### src/rtl/bcd_calc_pkg.sv
// Shared types and constants for the two-digit BCD calculator front end.
package bcd_calc_pkg;

  typedef enum logic [1:0] {
    S_A    = 2'd0,
    S_B    = 2'd1,
    S_EVAL = 2'd2,
    S_RES  = 2'd3
  } state_t;

  localparam logic [3:0] DEF_KEY_PLUS = 4'hA;
  localparam logic [3:0] DEF_KEY_EQ   = 4'hE;
  localparam logic [3:0] DEF_KEY_CLR  = 4'hC;

  function automatic logic is_digit(input logic [3:0] code);
    return code <= 4'd9;
  endfunction

endpackage

### src/rtl/bcd_operand_reg.sv
// Two-digit BCD operand shift register with digit count; clear > load > shift.
module bcd_operand_reg (
  input  logic       clk,
  input  logic       rst_n,
  input  logic       clear,
  input  logic       load,
  input  logic [7:0] load_val,
  input  logic [1:0] load_cnt,
  input  logic       shift,
  input  logic [3:0] digit,
  output logic [7:0] value,
  output logic [1:0] count,
  output logic       full
);

  assign full = (count == 2'd2);

  always_ff @(posedge clk or negedge rst_n) begin
    if (!rst_n) begin
      value <= '0;
      count <= '0;
    end else if (clear) begin
      value <= '0;
      count <= '0;
    end else if (load) begin
      value <= load_val;
      count <= load_cnt;
    end else if (shift && !full) begin
      value <= {value[3:0], digit};
      count <= count + 2'd1;
    end
  end

endmodule

### src/rtl/bcd_operand_entry.sv
// Keypad operand sequencer: builds BCD operands A/B, captures adder result on "=".
module bcd_operand_entry
  import bcd_calc_pkg::*;
#(
  parameter logic [3:0] KEY_PLUS = DEF_KEY_PLUS,
  parameter logic [3:0] KEY_EQ   = DEF_KEY_EQ,
  parameter logic [3:0] KEY_CLR  = DEF_KEY_CLR
) (
  input  logic        clk,
  input  logic        rst_n,
  input  logic        key_valid,
  input  logic [3:0]  key_code,
  output logic        key_ready,
  output logic [7:0]  A,
  output logic [7:0]  B,
  input  logic [7:0]  SUM_BCD,
  input  logic        CARRY_IN,
  output logic        result_valid,
  output logic        err,
  output logic [11:0] disp_bcd,
  output logic [1:0]  state
);

  state_t     state_q, state_d;
  logic [8:0] res_q, res_d;
  logic       rv_d, err_d;
  logic       accept;

  logic       a_clear, a_load, a_shift, a_full;
  logic [7:0] a_load_val;
  logic [1:0] a_load_cnt, a_count;
  logic       b_clear, b_shift, b_full;
  logic [1:0] b_count;

  assign key_ready = (state_q != S_EVAL);
  assign accept    = key_valid && key_ready;
  assign state     = state_q;

  bcd_operand_reg u_a (
    .clk      (clk),
    .rst_n    (rst_n),
    .clear    (a_clear),
    .load     (a_load),
    .load_val (a_load_val),
    .load_cnt (a_load_cnt),
    .shift    (a_shift),
    .digit    (key_code),
    .value    (A),
    .count    (a_count),
    .full     (a_full)
  );

  bcd_operand_reg u_b (
    .clk      (clk),
    .rst_n    (rst_n),
    .clear    (b_clear),
    .load     (1'b0),
    .load_val ('0),
    .load_cnt ('0),
    .shift    (b_shift),
    .digit    (key_code),
    .value    (B),
    .count    (b_count),
    .full     (b_full)
  );

  always_comb begin
    state_d    = state_q;
    res_d      = res_q;
    rv_d       = result_valid;
    err_d      = 1'b0;
    a_clear    = 1'b0;
    a_load     = 1'b0;
    a_load_val = '0;
    a_load_cnt = '0;
    a_shift    = 1'b0;
    b_clear    = 1'b0;
    b_shift    = 1'b0;

    if (state_q == S_EVAL) begin
      res_d   = {CARRY_IN, SUM_BCD};
      rv_d    = 1'b1;
      state_d = S_RES;
    end else if (accept) begin
      if (key_code == KEY_CLR) begin
        a_clear = 1'b1;
        b_clear = 1'b1;
        res_d   = '0;
        rv_d    = 1'b0;
        state_d = S_A;
      end else begin
        unique case (state_q)
          S_A: begin
            if (is_digit(key_code)) begin
              if (a_full) err_d = 1'b1;
              else        a_shift = 1'b1;
            end else if (key_code == KEY_PLUS) begin
              b_clear = 1'b1;
              state_d = S_B;
            end else begin
              err_d = 1'b1;
            end
          end
          S_B: begin
            if (is_digit(key_code)) begin
              if (b_full) err_d = 1'b1;
              else        b_shift = 1'b1;
            end else if (key_code == KEY_EQ) begin
              state_d = S_EVAL;
            end else begin
              err_d = 1'b1;
            end
          end
          S_RES: begin
            if (is_digit(key_code)) begin
              a_load     = 1'b1;
              a_load_val = {4'h0, key_code};
              a_load_cnt = 2'd1;
              b_clear    = 1'b1;
              rv_d       = 1'b0;
              state_d    = S_A;
            end else if (key_code == KEY_PLUS && !res_q[8]) begin
              // Chain: previous result becomes a full two-digit A
              a_load     = 1'b1;
              a_load_val = res_q[7:0];
              a_load_cnt = 2'd2;
              b_clear    = 1'b1;
              rv_d       = 1'b0;
              state_d    = S_B;
            end else begin
              err_d = 1'b1;
            end
          end
          default: ;
        endcase
      end
    end
  end

  always_ff @(posedge clk or negedge rst_n) begin
    if (!rst_n) begin
      state_q      <= S_A;
      res_q        <= '0;
      result_valid <= 1'b0;
      err          <= 1'b0;
    end else begin
      state_q      <= state_d;
      res_q        <= res_d;
      result_valid <= rv_d;
      err          <= err_d;
    end
  end

  always_comb begin
    disp_bcd = '0;
    unique case (state_q)
      S_A:     disp_bcd = {4'h0, A};
      S_B:     disp_bcd = {4'h0, B};
      S_EVAL:  disp_bcd = {4'h0, B};
      S_RES:   disp_bcd = {3'b000, res_q};
      default: disp_bcd = '0;
    endcase
  end

endmodule

### config.mk
export PLATFORM = ihp-sg13g2
export DESIGN_NAME = bcd_operand_entry
export DESIGN_NICKNAME = d
export VERILOG_FILES = /design/src/rtl/bcd_calc_pkg.sv /design/src/rtl/bcd_operand_reg.sv /design/src/rtl/bcd_operand_entry.sv
export SDC_FILE = /design/constraint.sdc
export NUM_CORES = 1
export LEC_CHECK = 0
export BUFFER_PORTS_ARGS = -buffer_cell sg13g2_buf_2
export CELL_PAD_IN_SITES_DETAIL_PLACEMENT = 1
export CELL_PAD_IN_SITES_GLOBAL_PLACEMENT = 1
export CORE_MARGIN = 20
export CORE_UTILIZATION = 46
export DETAILED_ROUTE_END_ITERATION = 8
export PLACE_DENSITY_LB_ADDON = 0.1
export SLEW_MARGIN = 30
export SYNTH_ARGS = -nofsm -noshare
export SYNTH_HDL_FRONTEND = slang
export SYNTH_SLANG_ARGS = --single-unit
### constraint.sdc
create_clock -name clk -period 1.65 [get_ports clk]
set_input_delay 0.0825 -clock clk [delete_from_list [all_inputs] [get_ports clk]]
set_output_delay 0.0825 -clock clk [all_outputs]
set_load 0.02 [all_outputs]
# [Word level (Yosys, flattened, before mapping)]
# Cells that the tools add are included.
[op_classes] n_addsub=2 n_lt_le_gt_ge=1 eq_ne=14 muxes=81 n_reduce_logical=19
[ops] op="2-to-1 mux 8 bit" count=11
[ops] op="2-to-1 mux 1 bit" count=43
[ops] op="2-to-1 mux 2 bit" count=20
[ops] op="case mux 12 bit (3 select lines)" count=1
[ops] op="2-to-1 mux 9 bit" count=3
[ops] op="!= test 4 bit, second input constant" count=4
[ops] op="== test 4 bit, second input constant" count=3
[ops] op="== test 2 bit, second input constant" count=4
[ops] op="AND reduction 7 bit" count=1
[ops] op="case mux 2 bit (3 select lines)" count=1
[ops] op="nonzero test 2 bit" count=3
[ops] op="nonzero test 3 bit" count=2
[ops] op="!= test 5 bit, second input constant" count=1
[ops] op="nonzero test 5 bit" count=1
[ops] op="adder 2 x 1 -> 2 bit, second input constant" count=2
[ops] op="less-or-equal comparator 4 bit, second input constant" count=1
[ops] op="logical AND 1 bit" count=4
[ops] op="nonzero test 4 bit" count=1
[ops] op="logical NOT 1 bit" count=3
[ops] op="case mux 1 bit (3 select lines)" count=1
[ops] op="AND reduction 3 bit" count=1
[ops] op="== test 2 x 1 -> 1 bit, second input constant" count=1
[ops] op="logical NOT 2 bit" count=1
[ops] op="!= test 2 bit, second input constant" count=1
[ops] op="other kinds (3)" count=3
[totals] reg_bits=33 in_bits=16 output_inout_bits=33 elab_cells=125

# [Logic depth before layout (Yosys ltp)]
# Gate-level depths: netlist (run 1).
[depth] word_depth=11 depth_mapped=7 depth_no_buf=6

# [Modules after synthesis]
# From an unflattened synthesis (run 1), not the netlist that was laid out.
[hier_totals] hier_cells=269 hier_area_um2=4004.2
[modules_own_cells] module="bcd_operand_reg" n_inst=2 cells_per_inst=60 area_per_inst_um2=1021.5 seq_area_each_um2=489.9
[modules_own_cells] module="bcd_operand_entry" n_inst=1 cells_per_inst=149 area_per_inst_um2=1961.2 seq_area_each_um2=636.9

# [Least setup slack after synthesis (run 1)]
# No wires, ideal clock.
[synth_timing] path_kind="register to register" start="register state_q[1], in the netlist state[1]" end="register u_a.value[3]" setup_ns=0.119 arrival_ns=1.063 t_required_ns=1.531 setup_slack_ns=0.467 stages_incl_launch_ff=8 path_buffers=1 synth_period_minus_slack_ns=1.183 path_cell_list="dfrbpq_1 > buf_2 > nor2b_1 > inv_1 > nand2_1 > inv_1 > a221oi_1 > mux2_1"
[synth_between] word_cells_on_any_way=23 cone_classes="eq/ne: 3; mux: 16; reduce/logical: 4"
[synth_lines] item="start, declared" line="bcd_operand_entry.sv:24" text="state_t state_q, state_d;"
[synth_lines] item="start signal, assigned" line="bcd_operand_entry.sv:147" text="state_q <= state_d;"
[synth_lines] item="!= test 2 bit (*)" line="bcd_operand_entry.sv:35" text="assign key_ready = (state_q != S_EVAL);"
[synth_lines] item="net key_ready" line="bcd_operand_entry.sv:13" text="output logic key_ready,"
[synth_lines] item="logical AND 1 bit (*)" line="bcd_operand_entry.sv:36" text="assign accept = key_valid && key_ready;"
[synth_lines] item="2-to-1 mux 8 bit / 2-to-1 mux 1 bit (equally long branches)" line="bcd_operand_entry.sv:84" text="end else if (accept) begin"
[synth_lines] item="2-to-1 mux 8 bit / 2-to-1 mux 1 bit (equally long branches)" line="bcd_operand_entry.sv:80" text="if (state_q == S_EVAL) begin"
[synth_lines] item="2-to-1 mux 8 bit / logical AND 1 bit (equally long branches)" line="bcd_operand_reg.sv:25, bcd_operand_reg.sv:28"
[synth_lines] item="2-to-1 mux 8 bit / nonzero test 3 bit (equally long branches)"
[synth_lines] item="end signal, assigned" line="bcd_operand_reg.sv:26" text="value <= load_val;"
[synth_lines] item="end signal, assigned" line="bcd_operand_reg.sv:29" text="value <= {value[3:0], digit};"
[synth_lines] item="end, declared" line="bcd_operand_reg.sv:11" text="output logic [7:0] value,"
# Mark *: on every way through the listed nets, which the timed path passes. The rest lies on a longest branch.
# A chain may end at the register's enable or synchronous reset.

# [Final worst setup path (run 1)]
[layout_timing] start="register state_q[0], in the netlist state[0]" end="output disp_bcd[4]"
[layout_between] elab_chain_len=3 word_cells_on_any_way=6 cone_classes="eq/ne: 3; mux: 1; reduce/logical: 2"
[layout_rtl] item="== test 2 bit / == test 2 x 1 -> 1 bit (equally long branches)" line="bcd_operand_entry.sv:156" text="unique case (state_q)"
[layout_rtl] item="OR reduction 2 bit (no source line)"
[layout_rtl] item="case mux 12 bit (3 select lines) (*)" line="bcd_operand_entry.sv:156"
[layout_rtl] item="end, declared" line="bcd_operand_entry.sv:20" text="output logic [11:0] disp_bcd,"
# Every way passes the cells marked *; elsewhere a longest branch is shown, timed or not. The select of a mux whose other input is x is not followed.

==> metrics.md, run 1 <==
| Metric | Value |
|---|---|
| Total iterations of the first detailed-routing run | 4 |
| TritonCTS Buffers | 9 |
| Syn Area/Cell | 14.7 um2 |
| Core area | just under 0.008 mm2 |
| Vias | about 2100 |
| Chip height | about 130 um |
| Multi-input gate area | 0.00184 mm2 |
| Utilization after layout | between 50 and 60% |
| Max-fanout violation count | 0 |
| Antenna diodes | 0 |
| #FFs+latches synth | 33 |
| Final setup vio count | 0 |
| Number of global-route vias before repair | 2122 |
| Port Buf Inserts | 45 |
| Global-route wire length before repair | roughly 15000 um |
| Antenna violations before repair | 0 |
| Fin crit period | 1460 ps |
| Layout area overhead | 16.8% |
| Yosys Warn Count | 1 |
| Hold Vio Cnt, Final | 0 |
| Crit end category | output port |
| DRT iter0 DRCs | 138 |
| Leak pwr | ~200 nW |
| Final period utilization | around nine tenths |
| DIE AREA | 0.0170 mm2 |
| HPWL after DPL | 7740 um |
| Tightest Pin Transition | 388 ps |
| CTS root buf | buf_4 |
| Clk buf depth | 2 |
| Crit Path Class | reg2out |
| Worst min-delay path category | in2reg |
| Status | finished clean |
| Starting Density | 47.9% |
| Routed len/inst | between 20 and 30 um |
| Max H-tree Level | 3 |
| Post-synthesis cell area | around 0.0038 mm2 |
| Total Nets Final | approximately 340 |
| Worst EP required | 1570 ps |
| Mapped Cells | between 200 and 300 |
| CTS tree | done |
| Setup tns final | 0 ps |
| Post-route worst setup slack | between 150 and 200 ps |
| Post-DR vias/cell | around 6.3 |
| Post-synthesis sequential area ratio | 43.0% |
| Sink Count | 33 |
| Row count | 23 |
| Max VDD drop | 6.22 mV |
| Total gr overflow | 0 |
| Gr usage total | under 10% |
| Drt drc | 0 |
| Synth unique cells | 30 |
| Crit path DAT | around 1400 ps |
| Fmax | 0.687 GHz |
| WHS | approximately 44 ps |
| Max-cap violations | 0 |
| Fraction of layout cells with a size suffix above 1 | 17.5% |
| Io pins | 49 |
| Place WS | roughly 260 ps |
| Pwr/cell area | roughly 840 mW/mm2 |
| Cts hold-fix bufs | 0 |
| Register area | about 0.0016 mm2 |
| Largest net degree at the start of global routing | 9 |
| Well Taps | 0 |
| ANT nets after route | 0 |
| Gpl congestion | 0.513 |
| Unrepaired setup endpoints after global routing | false |
| Worst skew pair latency | about 230 ps |
| Peak fanout along the critical path | 8 |
| Startpoint Class | flip-flop |
| Total Power | about 3.7 mW |
| Main synth FF type | dfrbpq_1 |
| Final setup skew | around 8.3 ps |
| Filler instances | between 500 and 600 |
| Routed WL | 9590 um |
| Chip width | between 100 and 150 um |
| Final Max Tran Viols | 0 |
| Clock-pin transition on the worst setup and hold timing paths | ~50 ps |
| Worst slew margin | 84.5% |
[per-stage QoR]
| step | instance area [um2] | instances |
|---|---|---|
| final | 4390 | 331 |
| after global routing | 4390 | 331 |
| after CTS | 4390 | 331 |
| after detailed placement | 4220 | 315 |
| after global placement | 4220 | 315 |
| after floorplan | 3770 | 258 |
[sequential cells by signal, summed over array words and instances (netlist names)]
name,cells
res_q,9
u_a.value,8
u_b.value,8
state,2
u_a.count,2
u_b.count,2
err,1
result_valid,1
[synthesized netlist by cell type, types with 4 or more instances]
| master | count | area share (%) |
|---|---|---|
| nor4_1 | 4 | 1.2 |
| o21ai_1 | 29 | 7.0 |
| a21oi_1 | 23 | 5.6 |
| a22oi_1 | 17 | 4.9 |
| nor2_1 | 13 | 2.5 |
| a221oi_1 | 6 | 2.3 |
| a21o_1 | 7 | 2.4 |
| nand2_1 | 26 | 5.0 |
| nand3_1 | 4 | 0.97 |
| nand2b_1 | 14 | 3.4 |
| buf_1 | 11 | 2.1 |
| buf_2 | 6 | 1.4 |
| mux2_1 | 11 | 5.3 |
| inv_1 | 22 | 3.2 |
| dfrbpq_1 | 33 | 43 |
| nor2b_1 | 7 | 1.7 |
[cell usage in the layout (no fill, tap or decap), drive strengths merged, types with 4 or more instances in the layout]
cell type   n
nand2b     14
inv        29
a22oi      17
o21ai      29
a21o        7
mux2       11
nand3       4
nand2      26
nor2       14
a221oi      6
nor4        5
dfrbpq     33
a21oi      23
nor2b       8
buf        84
[critical path, stage by stage (launching register included)]
cell	delay (ps)
dfrbpq_1	260
buf_1	170
buf_2	160
buf_1	170
nand2_1	80
o21ai_1	50
nor2_1	50
a21oi_1	90
buf_2	120
[routing by layer]
layer | wire length [um] | GRT usage, %
Metal5 | 0 | 0
Metal2 | 4870 | 20.4
Metal4 | 250 | 0
Metal3 | 4470 | 12.3
[cell type report]
class	count	share of cell area, %
clock buffers	9	2.98
clock inverters	7	0.868
inverters	22	2.73
multi-input cells	182	41.8
flip-flops and latches	33	36.8
tie cells	3	0.496
repair buffers	75	14.3
[final timing paths]
| kind | startpoint | end | slack (ps) | depth (start not counted) |
|---|---|---|---|---|
| worst min register to register | u_a.value[5] | u_a.value[5] | 330 | 2 |
| worst max-delay path | state[0] | disp_bcd[4] | 190 | 8 |
| max in group asynchronous | rst_n | u_a.value[3] | 1240 | 2 |
| worst max register to register | state[1] | u_b.count[1] | 210 | 8 |
| min in group asynchronous | rst_n | res_q[0] | 120 | 1 |
| worst min-delay path | SUM_BCD[1] | res_q[1] | 40 | 3 |
[cell families after synthesis]
kind of cell / after synthesis / synth area share [%]
XOR/XNOR: 2 / 0.772
buffers and inverters: 40 / 7.96
flip-flops: 33 / 43.0
multiplexers: 11 / 5.31
AND/OR/NAND/NOR: 87 / 20.6
other: 1 / 0.193
AO/OA/AOI/OAI: 82 / 22.1
[where the power goes]
group	total, mW	switching [mW]	internal, mW
logic	1.46	0.846	0.610
clock network	0.421	0.209	0.212
registers	1.79	0.237	1.56
[repair_timing]
item / CTS / global route
resized for setup: 0 / 1
setup buffers: 0 / 0
endpoints found under the setup margin: 0 / 3
(Power assumes the default switching activity.)
==> inputs of run 2 (changes only) <==
--- a/config.mk
+++ b/config.mk
@@ -11,7 +11,7 @@
 export CORE_MARGIN = 20
 export CORE_UTILIZATION = 46
 export DETAILED_ROUTE_END_ITERATION = 8
-export PLACE_DENSITY_LB_ADDON = 0.1
+export PLACE_DENSITY = 0.89
 export SLEW_MARGIN = 30
 export SYNTH_ARGS = -nofsm -noshare
 export SYNTH_HDL_FRONTEND = slang
==> metrics.md, run 2 (same netlist as run 1, synthesis figures left out) <==
| Metric | Value |
|---|---|
| Total iterations of the first detailed-routing run | 4 (unchanged) |
| Top flop regs | res_q x9, u_a.value x8, u_b.value x8 |
| Layout area overhead | 16.3% |
| Max-cap violations | 0 (unchanged) |
| Max-fanout violation count | 0 (unchanged) |
| Hold Vio Cnt, Final | 0 (unchanged) |
| Largest stage delay, worst path | 250 ps (about the same) |
| Final setup skew | 9.24 ps (+0.917 ps) |
| Peak fanout along the critical path | 8 (unchanged) |
| Total Nets Final | 339 (-0.88%) |
| Reg-to-reg setup timing slack | 310 ps (+100 ps) |
| FF-to-FF Start | state[0] |
| Reg with most FFs | res_q |
| Antenna violations before repair | 0 (unchanged) |
| Clk buf depth | 2 (unchanged) |
| Post-place instance area | 0.00420 mm2 (-0.47%) |
| Post-DR vias/cell | 6.29 (-0.39%) |
| Sink Count | 33 (unchanged) |
| Antenna diodes | 0 (unchanged) |
| Reg2reg path depth | 7 (-1) |
| CP delay by family, top | buffers and inverters |
| Chip height | 130 um (unchanged) |
| Worst skew pair latency | 230 ps (about the same) |
| Cts hold-fix bufs | 0 (unchanged) |
| CTS root buf | buf_4 |
| Status | finished clean |
| HP Start | SUM_BCD[1] |
| Core area | 0.00785 mm2 (unchanged) |
| Gpl congestion | 0.515 (+0.29%) |
| Io pins | 49 (unchanged) |
| Vias | 2064 (-1.3%) |
| Crit Path Class | reg2out |
| Hold Path End | res_q[1] |
| Starting Density | 47.9% (unchanged) |
| Routed len/inst | 28.8 um (-0.62%) |
| Worst path slowest cell | dfrbpq_1 |
| ANT nets after route | 0 (unchanged) |
| Fin crit period | 1490 ps (+30.8 ps) |
| Well Taps | 0 (unchanged) |
| FF-to-FF End | u_a.value[2] |
| DRT iter0 DRCs | 120 (-13%) |
| Fraction of layout cells with a size suffix above 1 | 18.0% (+0.47 points) |
| Finished Cell Area | 0.00437 mm2 (-0.45%) |
| Gr usage total | 7.79% (-0.13 points) |
| Commonest non-fill, non-tap cell in the layout | buf_2 |
| Bufs and invs on worst path | 4 (unchanged) |
| Largest register FFs | 9 (unchanged) |
| Final setup vio count | 0 (unchanged) |
| Pwr/cell area | 837 mW/mm2 (+0.17%) |
| Crit-path cells | buf_1 -> buf_2 -> buf_1 -> nand2_1 -> o21ai_1 -> nor2_1 -> a21oi_1 -> buf_2 |
| Routed WL | 9440 um (-1.5%) |
| Commonest non-fill, non-tap cells in the layout | 47 x buf_2, 33 x dfrbpq_1, 29 x inv_1, 29 x o21ai_1, 26 x nand2_1 |
| TritonCTS Buffers | 9 (unchanged) |
| Total gr overflow | 0 (unchanged) |
| Utilization after layout | 55.7% (-0.25 points) |
| Tightest Pin Transition | 392 ps (+4.44 ps) |
| Max H-tree Level | 3 (unchanged) |
| Largest net degree at the start of global routing | 9 (unchanged) |
| HPWL after DPL | 7540 um (-2.6%) |
| Worst EP required | 1570 ps (about the same) |
| Leak pwr | 200 nW (+0.46%) |
| Worst min-delay path category | in2reg |
| Max VDD drop | 9.32 mV (+50%) |
| Drt drc | 0 (unchanged) |
| Number of global-route vias before repair | 2165 (+2.0%) |
| Crit end category | output port |
| Chip width | 130 um (unchanged) |
| Row count | 23 (unchanged) |
| Port Buf Inserts | 45 (unchanged) |
| DIE AREA | 0.0170 mm2 (unchanged) |
| Final Max Tran Viols | 0 (unchanged) |
| Final period utilization | 90.1% (+1.9 points) |
| Setup tns final | 0 ps (unchanged) |
| Fmax | 0.673 GHz (-2.1%) |
| CTS tree | done |
| Clock-pin transition on the worst setup and hold timing paths | 40 ps (about the same) |
| Hold path cells | 3 (unchanged) |
| Global-route wire length before repair | 14800 um (-1.1%) |
| Unrepaired setup endpoints after global routing | false |
| Startpoint Class | flip-flop |
| Crit path DAT | 1400 ps (+30 ps) |
| Worst slew margin | 84.4% (-0.18 points) |
-- run 2: changes by cell type in the layout (fill, tap and decap cells not counted) --
cell	delta
buf_1	-4
buf_2	+1
-- run 2: worst min-delay path, cell delays in order --
cell and delay (ps):
buf_2 60, a22oi_1 70, inv_1 30
-- run 2: cell type report --
cell class              instances  area [um2]
repair buffers                 72         608
clock inverters                 7        38.1
clock buffers                   9         131
multi-input cells             182        1840
inverters                      22         120
fillers                       576        3470
flip-flops and latches         33        1620
tie cells                       3        21.8
-- run 2: repair_timing --
| item | in CTS | in global routing |
|---|---|---|
| setup buffers | 0 | 0 |
| endpoints found under the setup margin | 0 | 2 |
| resized for setup | 0 | 1 |
-- run 2: worst max-delay path by stage --
stage / startpoint / endpoint / slack [ps] / depth (start not counted)
final: state[0] / disp_bcd[4] / 160 / 8
after global placement: key_code[1] / u_a.value[7] / 370 / 8
after detailed placement: key_code[1] / u_a.value[7] / 330 / 8
after CTS: state[0] / disp_bcd[4] / 100 / 8
after floorplan: state[1] / u_a.value[3] / 470 / 7
after global routing: state[0] / disp_bcd[4] / 4 / 8
-- run 2: where the power goes --
part | switching, mW | internal, mW
registers | 0.227 | 1.56
clock network | 0.202 | 0.212
logic | 0.852 | 0.610
total | 1.28 | 2.38
-- run 2: layer usage --
metal	share of wire [%]	vias up	global-route usage, %	wire length [um]
Metal5	0	-	0	0
Metal4	3.1	0	0.138	295
Metal3	42	59	11.5	3970
Metal2	55	953	20.7	5180
Metal1	-	1052	-	-
-- run 2: per-stage QoR --
step                setup WS (ps)  instances  total power [mW]  hold WS (ps)
floorplan                     467        258              2.67           180
global placement              373        312              3.20           271
detailed placement            329        312              3.26           279
CTS                           101        328              3.69          40.4
global route                 4.19        328              3.89          26.1
finish                        164        328              3.66          50.8
==> inputs of run 3 (changes only) <==
--- a/config.mk
+++ b/config.mk
@@ -9,9 +9,10 @@
 export CELL_PAD_IN_SITES_DETAIL_PLACEMENT = 1
 export CELL_PAD_IN_SITES_GLOBAL_PLACEMENT = 1
 export CORE_MARGIN = 20
-export CORE_UTILIZATION = 46
+export CORE_UTILIZATION = 47
+export CTS_BUF_LIST = sg13g2_buf_4
 export DETAILED_ROUTE_END_ITERATION = 8
-export PLACE_DENSITY = 0.89
+export PLACE_DENSITY = 0.9
 export SLEW_MARGIN = 30
 export SYNTH_ARGS = -nofsm -noshare
 export SYNTH_HDL_FRONTEND = slang
==> metrics.md, run 3 (same netlist as run 1, synthesis figures left out) <==
| Metric | Value |
|---|---|
| Antenna diodes | 0 (unchanged) |
| Unrepaired setup endpoints after global routing | false |
| CTS root buf | buf_4 |
| Sw Share | 35.2% (+0.15 points) |
| Hold path cells | 3 (unchanged) |
| Chip height | 129 um (-0.74%) |
| Fin crit period | 1460 ps (-26.1 ps) |
| Cts hold-fix bufs | 0 (unchanged) |
| Core area | 0.00738 mm2 (-5.9%) |
| Port Buf Inserts | 45 (unchanged) |
| Tightest Pin Transition | 400 ps (+7.48 ps) |
| Clock power share | 11.1% (-0.2 points) |
| Worst skew pair latency | 220 ps (about the same) |
| Total Nets Final | 339 (unchanged) |
| Metal2 Wirelength | 5200 um (+0.33%) |
| Fraction of layout cells with a size suffix above 1 | 18.0% (unchanged) |
| Status | finished clean |
| Startpoint Class | flip-flop |
| Final period utilization | 88.5% (-1.6 points) |
| Io pins | 49 (unchanged) |
| Clk buf depth | 2 (unchanged) |
| Routed len/inst | 30.1 um (+4.6%) |
| Number of global-route vias before repair | 2129 (-1.7%) |
| Max-fanout violation count | 0 (unchanged) |
| Reg with most FFs | res_q |
| ANT nets after route | 0 (unchanged) |
| Worst slew margin | 84.1% (-0.30 points) |
| Hold Vio Cnt, Final | 0 (unchanged) |
| Sink Count | 33 (unchanged) |
| DIE AREA | 0.0168 mm2 (-1.5%) |
| Total iterations of the first detailed-routing run | 4 (unchanged) |
| Max VDD drop | 7.53 mV (-19%) |
| Gate power share | 40.3% (+0.3 points) |
| Peak fanout along the critical path | 8 (unchanged) |
| Final setup vio count | 0 (unchanged) |
| DRT iter0 DRCs | 144 (+20%) |
| Gpl congestion | 0.503 (-2.3%) |
| Place WS | 206 ps (-123 ps) |
| Well Taps | 0 (unchanged) |
| Drt drc | 0 (unchanged) |
| Largest register FFs | 9 (unchanged) |
| CTS resizes | 0 (unchanged) |
| Crit path DAT | 1550 ps (+150 ps) |
| Leak pwr | 170 nW (-15%) |
| Layout area overhead | 16.3% (unchanged) |
| Gr usage total | 8.31% (+0.51 points) |
| Switching Power | 1.29 mW (+0.54%) |
| Antenna violations before repair | 0 (unchanged) |
| Max-cap violations | 0 (unchanged) |
| Final Max Tran Viols | 0 (unchanged) |
| Vias | 2123 (+2.9%) |
| Fmax | 0.685 GHz (+1.8%) |
| TritonCTS Buffers | 9 (unchanged) |
| Clock-pin transition on the worst setup and hold timing paths | 40 ps (about the same) |
| HPWL after DPL | 7830 um (+3.8%) |
| Commonest non-fill, non-tap cell in the layout | buf_2 |
| Filler instances | 553 (-4.0%) |
| Crit Path Class | reg2reg |
| Chip width | 129 um (-0.74%) |
| Top flop regs | res_q x9, u_a.value x8, u_b.value x8 |
| Metal3 WL | 4190 um (+5.5%) |
| CTS tree | done |
| Worst EP required | 1740 ps (+170 ps) |
| Global-route wire length before repair | 14900 um (+0.93%) |
| Total gr overflow | 0 (unchanged) |
| Reg2reg path depth | 7 (unchanged) |
| Row count | 22 (-4.3%) |
| Routed WL | 9880 um (+4.6%) |
| Max H-tree Level | 3 (unchanged) |
| Crit end category | flip-flop |
| Pwr/cell area | 838 mW/mm2 (+0.11%) |
| Setup tns final | 0 ps (unchanged) |
| Worst min-delay path category | in2reg |
| Sequential share of power | 48.6% (about the same) |
| Post-DR vias/cell | 6.47 (+2.9%) |
| Largest net degree at the start of global routing | 9 (unchanged) |
| Starting Density | 50.9% (+3.0 points) |
| Post-route worst setup slack | 190 ps (+26.1 ps) |
| Final setup skew | 3.55 ps (-5.69 ps) |
| WHS | 54.2 ps (+3.44 ps) |
| Post-CTS Setup Bufs | 0 (unchanged) |
| Metal4 wire length | 438 um (+48%) |
| Commonest non-fill, non-tap cells in the layout | 47 x buf_2, 33 x dfrbpq_1, 29 x inv_1, 29 x o21ai_1, 26 x nand2_1 |
| Power Internal | 2.38 mW (-0.12%) |
run 3: cell counts in the layout (fill, tap and decap cells not counted):
No cell type changed its count.
run 3: final timing paths:
kind / slack, ps / startpoint / end
max: 190 / state[1] / state[0]
min: 50 / SUM_BCD[3] / res_q[3]
max reg2reg: 190 / state[1] / state[0]
min reg2reg: 310 / res_q[3] / res_q[3]
max in group asynchronous: 1090 / rst_n / u_a.count[1]
min in group asynchronous: 110 / rst_n / u_b.count[0]
run 3: final cells by class:
class                      instances  area, um2  share of cell area (%)
timing repair buffer              72        608                    13.9
inverter                          22        120                    2.74
clock inverter                     7       38.1                   0.872
sequential                        33       1620                    37.0
multi-input combinational        182       1840                    42.0
clock buffer                       9        131                    2.99
tie                                3       21.8                   0.498
run 3: power groups by stage:
stage	clock (mW)	sequential (mW)	combinational, mW
2_1_floorplan	0	1.82	0.851
3_3_place_gp	0	1.78	1.42
3_5_place_dp	0	1.80	1.47
4_1_cts	0.416	1.79	1.48
5_1_grt	0.446	1.82	1.60
6_report	0.406	1.78	1.48
run 3: layer usage:
metal   share of wire [%]  track usage, %
Metal2                 53            21.8
Metal4                4.4           0.143
Metal3                 42            12.4
Metal5               0.60               0
run 3: worst max-delay path: stages (launching register included):
cell and delay, ps:
dfrbpq_1 240, buf_1 180, inv_1 140, buf_1 160
a21oi_1 70, a221oi_1 300, nand2b_1 140, nand3_1 100
run 3: per-stage QoR:
stage               total power [mW]  instance area, um2  std cells  utilization (%)
finish                          3.66                4370        328             59.2
global route                    3.86                4370        328             59.2
CTS                             3.69                4370        328             59.2
detailed placement              3.26                4200        312             56.9
global placement                3.20                4200        312             56.9
floorplan                       2.67                3770        258                -
